`config.mk`:
```
export PLATFORM = ihp-sg13g2
export DESIGN_NAME = counter_sched
export DESIGN_NICKNAME = d
export VERILOG_FILES = /design/src/rtl/counter_sched_pkg.sv /design/src/rtl/counter_sched_rr_arbiter.sv /design/src/rtl/counter_sched.sv
export SDC_FILE = /design/constraint.sdc
export NUM_CORES = 1
export LEC_CHECK = 0
export BUFFER_PORTS_ARGS = -buffer_cell sg13g2_buf_2
export CAP_MARGIN = 0
export CELL_PAD_IN_SITES_DETAIL_PLACEMENT = 0
export CELL_PAD_IN_SITES_GLOBAL_PLACEMENT = 2
export CORE_MARGIN = 17
export CORE_UTILIZATION = 29
export DETAILED_ROUTE_END_ITERATION = 12
export GPL_ROUTABILITY_DRIVEN = 0
export PLACE_DENSITY = 0.77
export SYNTH_ARGS = -nofsm -noshare
export SYNTH_HDL_FRONTEND = slang
export SYNTH_SLANG_ARGS = --single-unit
```
`constraint.sdc`:
```
create_clock -name clk -period 1.8 [get_ports clk]
set_clock_uncertainty 0.05 [all_clocks]
set_input_delay 0.18 -clock clk [delete_from_list [all_inputs] [get_ports clk]]
set_output_delay 0.18 -clock clk [all_outputs]
set_load 0.005 [all_outputs]
```
`src/rtl/counter_sched_pkg.sv`:
```
// Shared types for the round-robin counter scheduler: opcode encoding and default counter width.
package counter_sched_pkg;

  localparam int CW_DEFAULT = 32;

  typedef enum logic [1:0] {
    INC   = 2'd0,
    DEC   = 2'd1,
    LOAD  = 2'd2,
    CLEAR = 2'd3
  } op_e;

endpackage

```
`src/rtl/counter_sched_rr_arbiter.sv`:
```
// Round-robin arbiter: combinational pick from rr_ptr, registered one-hot gnt.
// Latency: req to gnt 1 cycle; a requester holding req is granted within NREQ cycles.
module rr_arbiter #(
  parameter int NREQ = 4,
  localparam int PW = (NREQ > 1) ? $clog2(NREQ) : 1
) (
  input  logic            clk,
  input  logic            rst,
  input  logic [NREQ-1:0] req,
  output logic [NREQ-1:0] gnt,
  output logic            pick_vld,
  output logic [PW-1:0]   pick_idx
);

  logic [PW-1:0] rr_ptr;

  // pick_vld/pick_idx describe the grant that lands on the coming edge
  always_comb begin
    int idx;
    pick_vld = 1'b0;
    pick_idx = '0;
    idx      = 0;
    for (int k = 0; k < NREQ; k++) begin
      idx = int'(rr_ptr) + k;
      if (idx >= NREQ) idx = idx - NREQ;
      if (!pick_vld && req[idx]) begin
        pick_vld = 1'b1;
        pick_idx = PW'(idx);
      end
    end
  end

  always_ff @(posedge clk) begin
    if (rst) begin
      gnt    <= '0;
      rr_ptr <= '0;
    end else begin
      gnt <= '0;
      if (pick_vld) begin
        gnt[pick_idx] <= 1'b1;
        rr_ptr        <= (int'(pick_idx) == NREQ - 1) ? '0 : pick_idx + 1'b1;
      end
    end
  end

endmodule

```
`src/rtl/counter_sched.sv`:
```
// Shared counter with round-robin access; saturating INC/DEC when COUNTER_SCHED_SAT_EN is defined.
// Latency: req to gnt/count/ovf update 1 cycle; requesters hold req/op/wdata until granted.
module counter_sched
  import counter_sched_pkg::*;
#(
  parameter int            NREQ    = 4,
  parameter int            CW      = CW_DEFAULT,
  parameter logic [CW-1:0] RST_VAL = '0,
  localparam int           PW      = (NREQ > 1) ? $clog2(NREQ) : 1
) (
  input  logic               clk,
  input  logic               rst,
  input  logic [NREQ-1:0]    req,
  input  logic [2*NREQ-1:0]  op,
  input  logic [CW*NREQ-1:0] wdata,
  output logic [NREQ-1:0]    gnt,
  output logic [CW-1:0]      count,
  output logic               busy,
  output logic               ovf
);

  logic          pick_vld;
  logic [PW-1:0] pick_idx;
  op_e           cur_op;
  logic [CW-1:0] cur_wdata;
  logic [CW-1:0] count_nxt;
  logic          ovf_nxt;

  rr_arbiter #(.NREQ(NREQ)) u_arb (
    .clk      (clk),
    .rst      (rst),
    .req      (req),
    .gnt      (gnt),
    .pick_vld (pick_vld),
    .pick_idx (pick_idx)
  );

  assign busy = |req;

  always_comb begin
    cur_op    = op_e'(op[2*int'(pick_idx) +: 2]);
    cur_wdata = wdata[CW*int'(pick_idx) +: CW];
    count_nxt = count;
    ovf_nxt   = 1'b0;
    if (pick_vld) begin
      unique case (cur_op)
        INC: begin
          if (&count) begin
            ovf_nxt = 1'b1;
`ifdef COUNTER_SCHED_SAT_EN
            count_nxt = count;
`else
            count_nxt = '0;
`endif
          end else begin
            count_nxt = count + 1'b1;
          end
        end
        DEC: begin
          if (count == '0) begin
            ovf_nxt = 1'b1;
`ifdef COUNTER_SCHED_SAT_EN
            count_nxt = count;
`else
            count_nxt = '1;
`endif
          end else begin
            count_nxt = count - 1'b1;
          end
        end
        LOAD:  count_nxt = cur_wdata;
        CLEAR: count_nxt = RST_VAL;
      endcase
    end
  end

  always_ff @(posedge clk) begin
    if (rst) begin
      count <= RST_VAL;
      ovf   <= 1'b0;
    end else begin
      count <= count_nxt;
      ovf   <= ovf_nxt;
    end
  end

endmodule

```
## After elaboration in Yosys (flattened, before gate mapping)

Cells that the tools add are included.

- Flip-flop bits (word level): 39
- Bits in latches: 0
- Bits in writable memories: 0
- Bits in read-only memories: 0
- Input port bits: 142
- Output and inout bits: 38
- Logic and storage cells: 76
- Memories: 0

- Add/subtract/negate cells: 10
- Multipliers: 0
- Div/mod/pow operators: 0
- Magnitude comparators: 10
- Eq/ne operators: 4
- Shifts and indexed selects: 2
- Muxes and demuxes: 33
- Bitwise logic cells: 1
- Reductions and logical operators: 12

Operators by type and width:

| operator | number |
|---|---|
| 32-bit two-way mux | 6 |
| 32-bit by 4-bit less-than comparator with 1-bit output (second input constant) | 4 |
| 32-bit case mux with 4 select lines | 1 |
| 128-bit by 8-bit indexed part select with 32-bit output | 1 |
| 32-bit by 4-bit >= comparator with 1-bit output (second input constant) | 3 |
| 32-bit by 4-bit subtractor with 32-bit output (second input constant) | 3 |
| 32-bit by 1-bit adder with 32-bit output (second input constant) | 1 |
| 32-bit zero test | 1 |
| 32-bit AND reduction | 1 |
| 32-bit by 1-bit subtractor with 32-bit output (second input constant) | 1 |
| 1-bit two-way mux | 15 |
| 2-bit two-way mux | 5 |
| 1-bit binary-select mux with 2-bit select | 4 |
| 8-bit by 4-bit indexed part select with 2-bit output | 1 |
| 2-bit by 2-bit adder with 3-bit output (second input constant) | 2 |
| 2-bit by 1-bit equality test with 1-bit output (second input constant) | 2 |
| 2-bit equality test (second input constant) | 2 |
| 1-bit logical AND | 4 |
| 4-bit OR reduction | 1 |
| 2-bit by 3-bit subtractor with 4-bit output (second input constant) | 1 |
| 2-bit by 1-bit adder with 3-bit output (second input constant) | 1 |
| 2-bit by 3-bit >= comparator with 1-bit output (second input constant) | 1 |
| 1-bit zero test | 3 |
| 2-bit by 3-bit less-than comparator with 1-bit output (second input constant) | 1 |
| other kinds (7) | 7 |

## Logic depth before layout (Yosys ltp)

Gate-level depths: netlist (run 1).

- Depth after elaboration: 19
- Gate-level depth with buffers: 14
- Mapped depth without buffers: 8

## Hierarchy

Synthesis (run 1) repeated with hierarchy kept, for this count alone.

- Cells, all modules: 571
- Area total of the unflattened synthesis: 8260.3 um^2

By module, submodules not included:

| module | times used | cells an instance | area each (um^2) | sequential area each (um^2) |
|---|---|---|---|---|
| counter_sched | 1 | 536 | 7699.7 | 1616.6 |
| rr_arbiter | 1 | 35 | 560.6 | 293.9 |

## Least setup slack after synthesis (run 1)

No wires, ideal clock.

- Path kind: input port to flip-flop
- Start: input port req[0]
- End: register count[31]
- Library setup time: 0.138 ns
- Arrival: 1.415 ns
- Required time: 1.612 ns
- Setup slack: 0.197 ns
- Cell stages on the path: 13
- Buffers on the path: 5
- Path through: buf_8 > or2_1 > buf_2 > a21oi_2 > or2_1 > buf_4 > a221oi_1 > buf_2 > and2_1 > buf_8 > a22oi_1 > a21o_1 > a221oi_1

- Longest elaborated chain between the ends: 16
- Elaborated cells on any way between the ends: 33
- Classes of those cells: eq/ne: 3; shift: 2; mux: 21; reduce/logical: 7

RTL lines:

| item | RTL line | RTL |
|---|---|---|
| start: declaration | counter_sched.sv:13 | `input logic [NREQ-1:0] req,` |
| branches (longest 16 deep; another with 1-bit binary-select mux with 2-bit select) | n/a |  |
| end signal: assignment | counter_sched.sv:82 | `count <= count_nxt;` |
| end: declaration | counter_sched.sv:17 | `output logic [CW-1:0] count,` |

Parallel ways; which one is timed is not known. The select of a mux whose other input is x is not followed.
A chain may end at the register's enable or synchronous reset.

## Worst setup path in the final report (run 1)

- Start: register u_arb.rr_ptr[1]
- End: register count[31]

- Longest elaborated chain between the ends: 18
- Elaborated cells on any way between the ends: 48
- Classes of those cells: add/sub: 7; order compare: 4; eq/ne: 3; shift: 2; mux: 25; reduce/logical: 7

RTL lines:

| item | RTL line | RTL |
|---|---|---|
| start: declaration | counter_sched_rr_arbiter.sv:15 | `logic [PW-1:0] rr_ptr;` |
| start signal: assignment | counter_sched_rr_arbiter.sv:41 | `rr_ptr <= (int'(pick_idx) == NREQ - 1) ? '0 : pick_idx + 1'b1;` |
| branches (longest 18 deep; another with 32-bit by 4-bit subtractor with 32-bit output) | n/a |  |

Parallel ways; which one is timed is not known. The select of a mux whose other input is x is not followed.

==> out/results.tsv, run 1 <==
stage	metric	value	unit
die	core box area	27200	µm²
sta	Tmin final	1750	ps
die	die height	202	µm
setup_path	Worst path top cell family by delay	compound AO/OA/AOI/OAI gates	
detailed_routing	via count	5724	
setup_path	WP buf/inv	3	
layout	leading cell types in the layout, fill and taps excluded	203 x buf_2, 101 x buf_1, 70 x nand2_1	
power	Internal Power	0.00250	W
layout	fillers	1857	
grt	total grt overflow	0	
setup_path	Worst setup SP type	register	
layout	synthesis-to-finish area growth	29.1	%
logic_synthesis	Synth Register Bits	39	
setup_path	Reg2Reg Depth	11	
power	worst vdd ir	0.00371	V
power	Switch Pwr	0.00128	W
detailed_routing	wire length on Metal2	14100	µm
die	Tapcells	0	
detailed_routing	DRT Pass-1 Iters	5	
sta	Final Cycle Share	97.3	%
min_path	hold_sp	rst	
sta	max-fanout violation count	0	
grt	first-pass GRT wire length	42100	µm
cts	CTS Buf Count	9	
grt	total track usage	9.08	%
setup_path	Worst Path Arrival	1740	ps
power	switching share of power	34.0	%
sta	setup_tns	0	ps
grt	initial antenna violation count	0	
cts	CTS root buf	buf_8	
cts	htree depth	3	
power	Design Power	0.00378	W
detailed_routing	WL Metal4	1240	µm
setup_path	Setup crit end kind	register	
setup_path	critical path's largest stage delay	230	ps
grt	vias in the first global route	5806	
die	IO Count	180	
logic_synthesis	sequential element share of the synthesized area	23.4	%
place	placed cell count	902	
die	starting density of the core	30.1	%
cts	TritonCTS clock tree	built	
cts	Bufs on Longest Clock Path	2	
detailed_routing	Residual DRC	0	
layout	leading cell type in the layout, fill and taps excluded	buf_2	
logic_synthesis	post-synthesis mux area share	1.11	%
logic_synthesis	largest family of logic cells by synthesized area	simple AND/OR/NAND/NOR gates	
detailed_routing	vias per inst	6.12	
detailed_routing	detailed-routed wire length on Metal3	12800	µm
status	status	finished clean	
run	# Max-Cap Violations	0	
cts	Worst-Skew Late Latency	180	ps
logic_synthesis	post-synthesis simple-gate area fraction	31.7	%
die	Rows	43	
power	Power Dens Cells	359	nW/µm²
sta	Max Slew Vio Count	0	
setup_path	Required @ worst endpoint	1790	ps
setup_path	WS Path Type	register to register	
sta	RSZ-0062 raised after global routing	yes	
setup_path	reg2reg setup slack	50	ps
layout	Post-Layout Cell Count	936	
detailed_routing	final wirelength	28100	µm
sta	final hold vios	0	
setup_path	Worst R2R End	count[31]	
power	Clock Power Share	16.7	%
logic_synthesis	synthesized area	8160	µm²
logic_synthesis	most common flop cell mapped by yosys	dfrbpq_1	
logic_synthesis	Synth Warn #	1	
logic_synthesis	mean area per synthesized cell	12.7	µm²
logic_synthesis	xor-xnor portion of the synthesized cell area	1.42	%
place	port buffer count	179	
logic_synthesis	distinct cell type count after synthesis	39	
power	static leakage	1080	nW
layout	fin area	10500	µm²
setup_path	critical-path cell list	a21o_1 -> buf_1 -> a221oi_1 -> a21o_1 -> a221oi_1 -> buf_8 -> and2_2 -> buf_8 -> a22oi_1 -> a21o_1 -> a221oi_1	
min_path	hold path depth	2	
cts	Worst-path clk slew	30	ps
setup_path	Worst Setup SP	u_arb.rr_ptr[1]	
die	die area	40700	µm²
min_path	Worst Hold Path EP	count[13]	
layout	ant diodes	0	
setup_path	crit-path max FO	8	
detailed_routing	antenna viol nets, final	0	
grt	largest net degree at the start of global routing	9	
die	Die W	202	µm
place	HPWL Detailed	23300	µm
place	area post-placement	9990	µm²
sta	worst rel slew slack	85.2	%
setup_path	Crit Reg-Reg Startpoint	u_arb.rr_ptr[1]	
setup_path	Crit-path slowest cell	dfrbpq_2	
sta	# setup viols final	0	
power	sequential share of power	38.5	%
cts	clk sink count	39	
setup_path	Crit path depth	11	
min_path	Hold Crit Class	primary input to register	
power	Comb power frac	44.8	%
detailed_routing	drt wl/cell	30.1	µm
detailed_routing	DRT iter0 DRCs	409	
sta	Least-Margin Pin Slew	371	ps
layout	share of cells above drive strength 1	27.7	%
layout	nets	1079	
logic_synthesis	Compound-Gate Fraction of Synth Area	26.7	%
sta	FMAX	0.571	GHz
logic_synthesis	gate count of the mapped netlist	641	
-- logic make-up (layout without fill, tap and decap cells) --
family	count (synthesis)	in the layout
xor+xnor	8	8
buf+inv	101	358
mux	5	5
simple gates	281	281
compound gates	206	206
flops	39	39
other cells	1	39
-- layer usage --
layer   vias to the layer above  share of wire [%]  track usage (%)
Metal5                        -                  0                0
Metal4                        0                4.4            0.108
Metal3                      212                 45             14.7
Metal2                     2612                 50             22.4
Metal1                     2900                  -                -
-- worst register-to-register path: stages (launching register included) --
cell	delay, ps
dfrbpq_2	230
a21o_1	160
buf_1	90
a221oi_1	70
a21o_1	150
a221oi_1	150
buf_8	140
and2_2	140
buf_8	100
a22oi_1	70
a21o_1	130
a221oi_1	150
-- cells in the mapped netlist, types with 13 or more instances --
| cell type | count | area share, % |
|---|---|---|
| a21oi_1 | 44 | 4.9 |
| a221oi_1 | 30 | 5.3 |
| a22oi_1 | 54 | 7.2 |
| and2_1 | 22 | 2.4 |
| buf_1 | 22 | 2.0 |
| buf_2 | 16 | 1.8 |
| buf_8 | 24 | 6.9 |
| dfrbpq_1 | 39 | 23 |
| inv_1 | 25 | 1.7 |
| nand2_1 | 70 | 6.2 |
| nand2b_1 | 14 | 1.6 |
| nand3_1 | 48 | 5.3 |
| nand4_1 | 13 | 1.7 |
| nor2_1 | 32 | 2.8 |
| nor3_1 | 19 | 2.1 |
| o21ai_1 | 65 | 7.2 |
-- power by group through the flow --
stage / sequential, W / clock (W) / combinational (W)
2_1_floorplan: 0.00144 / 0 / 0.00112
3_3_place_gp: 0.00146 / 0 / 0.00157
3_5_place_dp: 0.00147 / 0 / 0.00159
4_1_cts: 0.00145 / 0.000648 / 0.00161
5_1_grt: 0.00147 / 0.000687 / 0.00187
6_report: 0.00146 / 0.000631 / 0.00169
-- flip-flops by register name, indices dropped and copies added (netlist names) --
signal	flops
u_arb.rr_ptr	2
ovf	1
u_arb.gnt	4
count	32
-- area by class of cell --
| class | instances | area (µm²) | area share [%] |
|---|---|---|---|
| Clock buffer | 9 | 212 | 2.02 |
| Inverter | 26 | 149 | 1.41 |
| Clock inverter | 1 | 5.44 | 0.0517 |
| Multi-Input combinational cell | 500 | 5010 | 47.6 |
| Timing Repair Buffer | 322 | 2960 | 28.1 |
| Tie cell | 39 | 283 | 2.69 |
| Sequential cell | 39 | 1910 | 18.2 |
-- how the worst max path moves through the flow --
| stage | to | slack (ps) |
|---|---|---|
| floorplan | count[31] | 200 |
| global placement | count[27] | -10 |
| detailed placement | count[25] | -10 |
| CTS | count[31] | 1 |
| global route | count[14] | -70 |
| finish | count[31] | 50 |
-- stage by stage --
| stage | hold slack [ps] | utilization, % | setup WS (ps) |
|---|---|---|---|
| after floorplan | 271 | - | 197 |
| after CTS | 146 | 37.7 | 1.41 |
| after global placement | 306 | 36.8 | -11.3 |
| after detailed placement | 309 | 36.8 | -13.2 |
| final | 162 | 38.8 | 48.8 |
| after global routing | 157 | 38.8 | -69.8 |
-- timing repair --
item / CTS / global route
pin swaps: 2 / 32
resized for setup: 1 / 23
setup buffers: 2 / 22
hold buffers: 0 / 0
setup endpoints to repair: 4 / 28
Power figures use the tool's default switching activity.
==> run 2, diff against run 1 <==
--- a/config.mk
+++ b/config.mk
@@ -13,7 +13,7 @@
 export CORE_UTILIZATION = 29
 export DETAILED_ROUTE_END_ITERATION = 12
 export GPL_ROUTABILITY_DRIVEN = 0
-export PLACE_DENSITY = 0.77
+export PLACE_DENSITY_LB_ADDON = 0.1
 export SYNTH_ARGS = -nofsm -noshare
 export SYNTH_HDL_FRONTEND = slang
 export SYNTH_SLANG_ARGS = --single-unit
==> run 2 against run 1 <==
Combinational power increased by 4%. Die area unchanged. First-iteration DRC count decreased by 5.1%. Flip-flop and latch count unchanged. Maximum frequency increased by 0.75%. Via count increased by 1.3%. Global-route usage increased by 0.46 points.
==> out/results.tsv, run 2 (same netlist as run 1, synthesis figures left out) <==
stage	metric	value	unit	change
status	status	finished clean		
setup_path	Worst path top cell family by delay	compound AO/OA/AOI/OAI gates		
setup_path	WS Path Type	register to register		
sta	# setup viols final	0		unchanged
detailed_routing	drt wl/cell	31.5	µm	+5.0%
detailed_routing	vias per inst	6.14		+0.43%
layout	Largest register FFs	32		unchanged
grt	vias in the first global route	5828		+0.38%
detailed_routing	final wirelength	29800	µm	+5.9%
detailed_routing	DRT Pass-1 Iters	5		unchanged
grt	first-pass GRT wire length	43500	µm	+3.4%
cts	Worst-Skew Late Latency	180	ps	about the same
detailed_routing	WL Metal4	1270	µm	+2.7%
layout	leading cell types in the layout, fill and taps excluded	206 x buf_2, 99 x buf_1, 69 x nand2_1		
sta	FMAX	0.575	GHz	+0.75%
setup_path	Required @ worst endpoint	1790	ps	about the same
sta	RSZ-0062 raised after global routing	yes		
sta	max-fanout violation count	0		unchanged
detailed_routing	antenna viol nets, final	0		unchanged
layout	leading cell type in the layout, fill and taps excluded	buf_2		
place	Place WS	-38.1	ps	-24.9 ps
die	starting density of the core	30.1	%	unchanged
cts	Bufs on Longest Clock Path	2		unchanged
detailed_routing	DRT iter0 DRCs	388		-5.1%
die	die area	40700	µm²	unchanged
power	static leakage	1060	nW	-1.9%
setup_path	Setup crit end kind	register		
setup_path	Crit-path slowest cell	dfrbpq_2		
sta	Tmin final	1740	ps	-13.0 ps
layout	synthesis-to-finish area growth	30.9	%	
sta	Max Slew Vio Count	0		unchanged
die	Tapcells	0		unchanged
layout	nets	1087		+0.74%
layout	ant diodes	0		unchanged
sta	Least-Margin Pin Slew	333	ps	-38.4 ps
cts	Worst-path clk slew	30	ps	about the same
die	Rows	43		unchanged
detailed_routing	wire length on Metal2	15300	µm	+8.1%
setup_path	WP buf/inv	3		unchanged
setup_path	crit-path max FO	7		-1
power	Design Power	0.00386	W	+2.0%
sta	final hold vios	0		unchanged
cts	CTS Buf Count	9		unchanged
detailed_routing	Residual DRC	0		unchanged
place	HPWL Detailed	24700	µm	+5.9%
setup_path	Worst Path Arrival	1720	ps	-20 ps
cts	clk sink count	39		unchanged
cts	TritonCTS clock tree	built		
cts	htree depth	3		unchanged
layout	registers with the most flip-flops	count: 32 flops, u_arb.gnt: 4 flops, u_arb.rr_ptr: 2 flops		
die	die height	202	µm	unchanged
sta	Final WS setup	61.8	ps	+13.0 ps
setup_path	Worst setup SP type	register		
cts	CTS root buf	buf_8		
grt	largest net degree at the start of global routing	9		unchanged
layout	fillers	1899		+2.3%
power	worst vdd ir	0.00778	V	+110%
setup_path	critical path's largest stage delay	220	ps	about the same
layout	share of cells above drive strength 1	28.5	%	+0.82 points
grt	total grt overflow	0		unchanged
die	IO Count	180		unchanged
setup_path	reg2reg setup slack	60	ps	about the same
grt	total track usage	9.54	%	+0.46 points
min_path	Hold Crit Class	primary input to register		
run	# Max-Cap Violations	0		unchanged
detailed_routing	via count	5798		+1.3%
grt	initial antenna violation count	0		unchanged
place	port buffer count	179		unchanged
sta	worst rel slew slack	86.7	%	+1.5 points
die	core box area	27200	µm²	unchanged
die	Die W	202	µm	unchanged
power	Power Dens Cells	361	nW/µm²	+0.58%
detailed_routing	detailed-routed wire length on Metal3	13200	µm	+3.1%
layout	Largest Register	count		
setup_path	critical-path cell list	buf_8 -> nor2b_2 -> a21oi_1 -> nand2_2 -> a221oi_1 -> buf_8 -> nand2_2 -> buf_8 -> nor3_1 -> a221oi_1 -> a221oi_1		
sta	Final Cycle Share	96.6	%	-0.72 points
## run 2: layer usage
layer | GRT usage (%) | share of wire [%]
Metal2 | 23.8 | 51
Metal3 | 15.1 | 44
Metal4 | 0.238 | 4.3
Metal5 | 0 | 0.21
## run 2: path summary, 6_finish.rpt
path                    end  cells after the start            start
hold reg to reg   count[23]                      2        count[23]
setup reg to reg  count[31]                     11  u_arb.rr_ptr[1]
hold / removal    count[13]                      2              rst
setup / recovery  count[31]                     11  u_arb.rr_ptr[1]
## run 2: layout make-up
type | count | area [µm²] | share of cell area [%]
clock buffers | 9 | 212 | 1.99
clock inverters | 1 | 5.44 | 0.0510
inverters | 26 | 143 | 1.34
multi-input cells | 500 | 5010 | 46.9
flip-flops and latches | 39 | 1910 | 17.9
tie cells | 39 | 283 | 2.65
repair buffers | 330 | 3110 | 29.2
## run 2: worst reg2reg max path: stages, from the launching register on
cell	delay, ps
dfrbpq_2	220
buf_8	90
nor2b_2	90
a21oi_1	90
nand2_2	80
a221oi_1	220
buf_8	140
nand2_2	140
buf_8	130
nor3_1	130
a221oi_1	70
a221oi_1	140
## run 2: stage by stage
| stage | cell area (µm²) | TNS [ps] | hold slack [ps] | cells | utilization (%) |
|---|---|---|---|---|---|
| 2_1_floorplan | 8440 | 0 | 271 | 679 | - |
| 3_3_place_gp | 10000 | 0 | 307 | 908 | 36.9 |
| 3_5_place_dp | 10000 | -216 | 310 | 908 | 36.9 |
| 4_1_cts | 10300 | 0 | 146 | 922 | 37.9 |
| 5_1_grt | 10700 | -312 | 152 | 944 | 39.3 |
| 6_report | 10700 | 0 | 162 | 944 | 39.3 |
## run 2: timing repair
action,in CTS,in global routing
setup endpoints to repair,8,32
resized for setup,7,40
pin swaps,4,26
hold buffers,0,0
setup buffers,4,24
## run 2: power breakdown
| part | total [W] | switching, W | internal, W |
|---|---|---|---|
| combinational | 0.00176 | 0.000951 | 0.000809 |
| sequential | 0.00145 | 0.0000964 | 0.00136 |
| clock | 0.000641 | 0.000272 | 0.000369 |
| total | 0.00386 | 0.00132 | 0.00254 |
==> run 3, diff against run 2 <==
--- a/config.mk
+++ b/config.mk
@@ -9,6 +9,7 @@
 export CAP_MARGIN = 0
 export CELL_PAD_IN_SITES_DETAIL_PLACEMENT = 0
 export CELL_PAD_IN_SITES_GLOBAL_PLACEMENT = 2
+export CORE_ASPECT_RATIO = 1.1
 export CORE_MARGIN = 17
 export CORE_UTILIZATION = 29
 export DETAILED_ROUTE_END_ITERATION = 12
==> run 3 against run 2 <==
Hold slack gained 15 ps. Sequential power about the same. Critical path type unchanged. Via count fell by 2.5%. Clock power hardly changed. Global-route usage fell by 0.20 points. Die area is essentially flat. Final cell count shrank 0.74%. Routed wire length shrank 3.3%. Critical path depth unchanged. Combinational power fell by 6%. Count of clock-buffer cells in the layout unchanged. Critical endpoint is now count[13]. Largest cell class unchanged. Setup slack improved by 47 ps.
==> out/results.tsv, run 3 (same netlist as run 1, synthesis figures left out) <==
stage	metric	value	unit	change
layout	Largest Register	count		
die	Die W	194	µm	-3.9%
grt	first-pass GRT wire length	43000	µm	-1.1%
setup_path	Required @ worst endpoint	1790	ps	about the same
setup_path	CP most frequent cell	a221oi_1		
cts	Worst-Skew Late Latency	180	ps	about the same
layout	leading cell types in the layout, fill and taps excluded	209 x buf_2, 102 x buf_1, 70 x nand2_1		
die	IO Count	180		unchanged
cts	Worst-path clk slew	30	ps	about the same
min_path	Hold Crit Class	primary input to register		
setup_path	critical-path cell list	a21o_1 -> a221oi_1 -> buf_1 -> buf_1 -> buf_2 -> buf_2 -> a22oi_1 -> inv_1 -> a221oi_1 -> nand2b_1 -> a221oi_1		
detailed_routing	detailed-routed wire length on Metal3	12700	µm	-3.9%
grt	total grt overflow	0		unchanged
setup_path	Setup crit end kind	register		
sta	final hold vios	0		unchanged
cts	clk sink count	39		unchanged
cts	TritonCTS clock tree	built		
setup_path	Worst path top cell family by delay	buffers and inverters		
grt	total track usage	9.34	%	-0.20 points
sta	setup_tns	0	ps	unchanged
setup_path	critical path's largest stage delay	220	ps	about the same
sta	Tmin final	1690	ps	-47.0 ps
setup_path	Worst Path Arrival	1680	ps	-40 ps
die	die area	40700	µm²	about the same
die	Tapcells	0		unchanged
setup_path	Worst setup SP type	register		
setup_path	WP buf/inv	5		+2
detailed_routing	DRT iter0 DRCs	306		-21%
detailed_routing	antenna viol nets, final	0		unchanged
detailed_routing	wire length on Metal2	15200	µm	-0.64%
grt	initial antenna violation count	0		unchanged
cts	Bufs on Longest Clock Path	2		unchanged
layout	nets	1080		-0.64%
layout	share of cells above drive strength 1	27.2	%	-1.3 points
sta	final hold slack	177	ps	+15.2 ps
sta	FMAX	0.591	GHz	+2.8%
power	static leakage	1110	nW	+4.6%
sta	Final Cycle Share	94.0	%	-2.6 points
detailed_routing	DRT Pass-1 Iters	4		-1
status	status	finished clean		
detailed_routing	vias per inst	6.03		-1.8%
layout	registers with the most flip-flops	count: 32 flops, u_arb.gnt: 4 flops, u_arb.rr_ptr: 2 flops		
run	# Max-Cap Violations	0		unchanged
sta	RSZ-0062 raised after global routing	yes		
detailed_routing	WL Metal4	971	µm	-24%
sta	max-fanout violation count	0		unchanged
layout	leading cell type in the layout, fill and taps excluded	buf_2		
layout	Largest register FFs	32		unchanged
detailed_routing	Residual DRC	0		unchanged
grt	largest net degree at the start of global routing	9		unchanged
sta	worst rel slew slack	86.8	%	about the same
sta	Max Slew Vio Count	0		unchanged
sta	Least-Margin Pin Slew	331	ps	-1.61 ps
layout	synthesis-to-finish area growth	27.6	%	
place	HPWL Detailed	24300	µm	-1.7%
detailed_routing	via count	5654		-2.5%
cts	htree depth	3		unchanged
layout	ant diodes	0		unchanged
sta	# setup viols final	0		unchanged
die	starting density of the core	29.4	%	-0.61 points
cts	CTS root buf	buf_8		
detailed_routing	final wirelength	28800	µm	-3.3%
detailed_routing	drt wl/cell	30.7	µm	-2.6%
die	die height	210	µm	+4.1%
die	core box area	27700	µm²	+2.1%
setup_path	Crit-path slowest cell	dfrbpq_2		
die	Rows	46		+7.0%
grt	vias in the first global route	5859		+0.53%
setup_path	crit-path max FO	8		+1
cts	CTS Buf Count	9		unchanged
power	Power Dens Cells	360	nW/µm²	-0.35%
place	port buffer count	179		unchanged
setup_path	WS Path Type	register to register		
power	worst vdd ir	0.00308	V	-60%
## run 3: changes by cell type in the layout (fill, tap and decap cells not counted), sizes merged
cell | previous run | this run
buf | 339 | 332
## run 3: layout make-up
class                           count  area [µm²]
Sequential cell                    39        1910
Multi-Input combinational cell    500        4990
Timing Repair Buffer              323        2860
Clock inverter                      1        5.44
Clock buffer                        9         212
Fill cell                        1955       17300
Tie cell                           39         283
Inverter                           26         147
## run 3: worst paths after layout
| check | start | end | slack (ps) | cells past startpoint |
|---|---|---|---|---|
| max | u_arb.rr_ptr[1] | count[13] | 110 | 11 |
| min | rst | count[9] | 180 | 2 |
| max reg2reg | u_arb.rr_ptr[1] | count[13] | 110 | 11 |
| min reg2reg | count[23] | count[23] | 320 | 2 |
## run 3: power breakdown
| part | switching (W) | total, W | internal, W |
|---|---|---|---|
| Clock | 0.000271 | 0.000641 | 0.000369 |
| Combinational | 0.000930 | 0.00166 | 0.000726 |
| Sequential | 0.0000928 | 0.00145 | 0.00136 |
| Total | 0.00129 | 0.00375 | 0.00245 |
## run 3: per-layer routing
layer,vias up,part of all wire (%),track usage [%]
Metal5,-,0,0
Metal4,0,3.4,0.254
Metal3,137,44,14.5
Metal2,2608,53,23.4
Metal1,2909,-,-
## run 3: repair_timing
action                                 in CTS  in global routing
pin swaps                                   0                 12
resized for setup                           1                 24
setup endpoints to repair                   2                 33
hold buffers                                0                  0
setup buffers                               1                 13
endpoints found under the hold margin       0                  0
## run 3: through the flow
stage / util [%] / setup WS (ps) / instances / area [µm²] / power (W)
2_1_floorplan: - / 197 / 679 / 8440 / 0.00255
3_3_place_gp: 36.1 / -30.9 / 914 / 10000 / 0.00304
3_5_place_dp: 36.1 / -35.8 / 914 / 10000 / 0.00304
4_1_cts: 36.9 / 0.273 / 925 / 10200 / 0.00369
5_1_grt: 37.6 / -35.3 / 937 / 10400 / 0.00398
6_report: 37.6 / 109 / 937 / 10400 / 0.00375
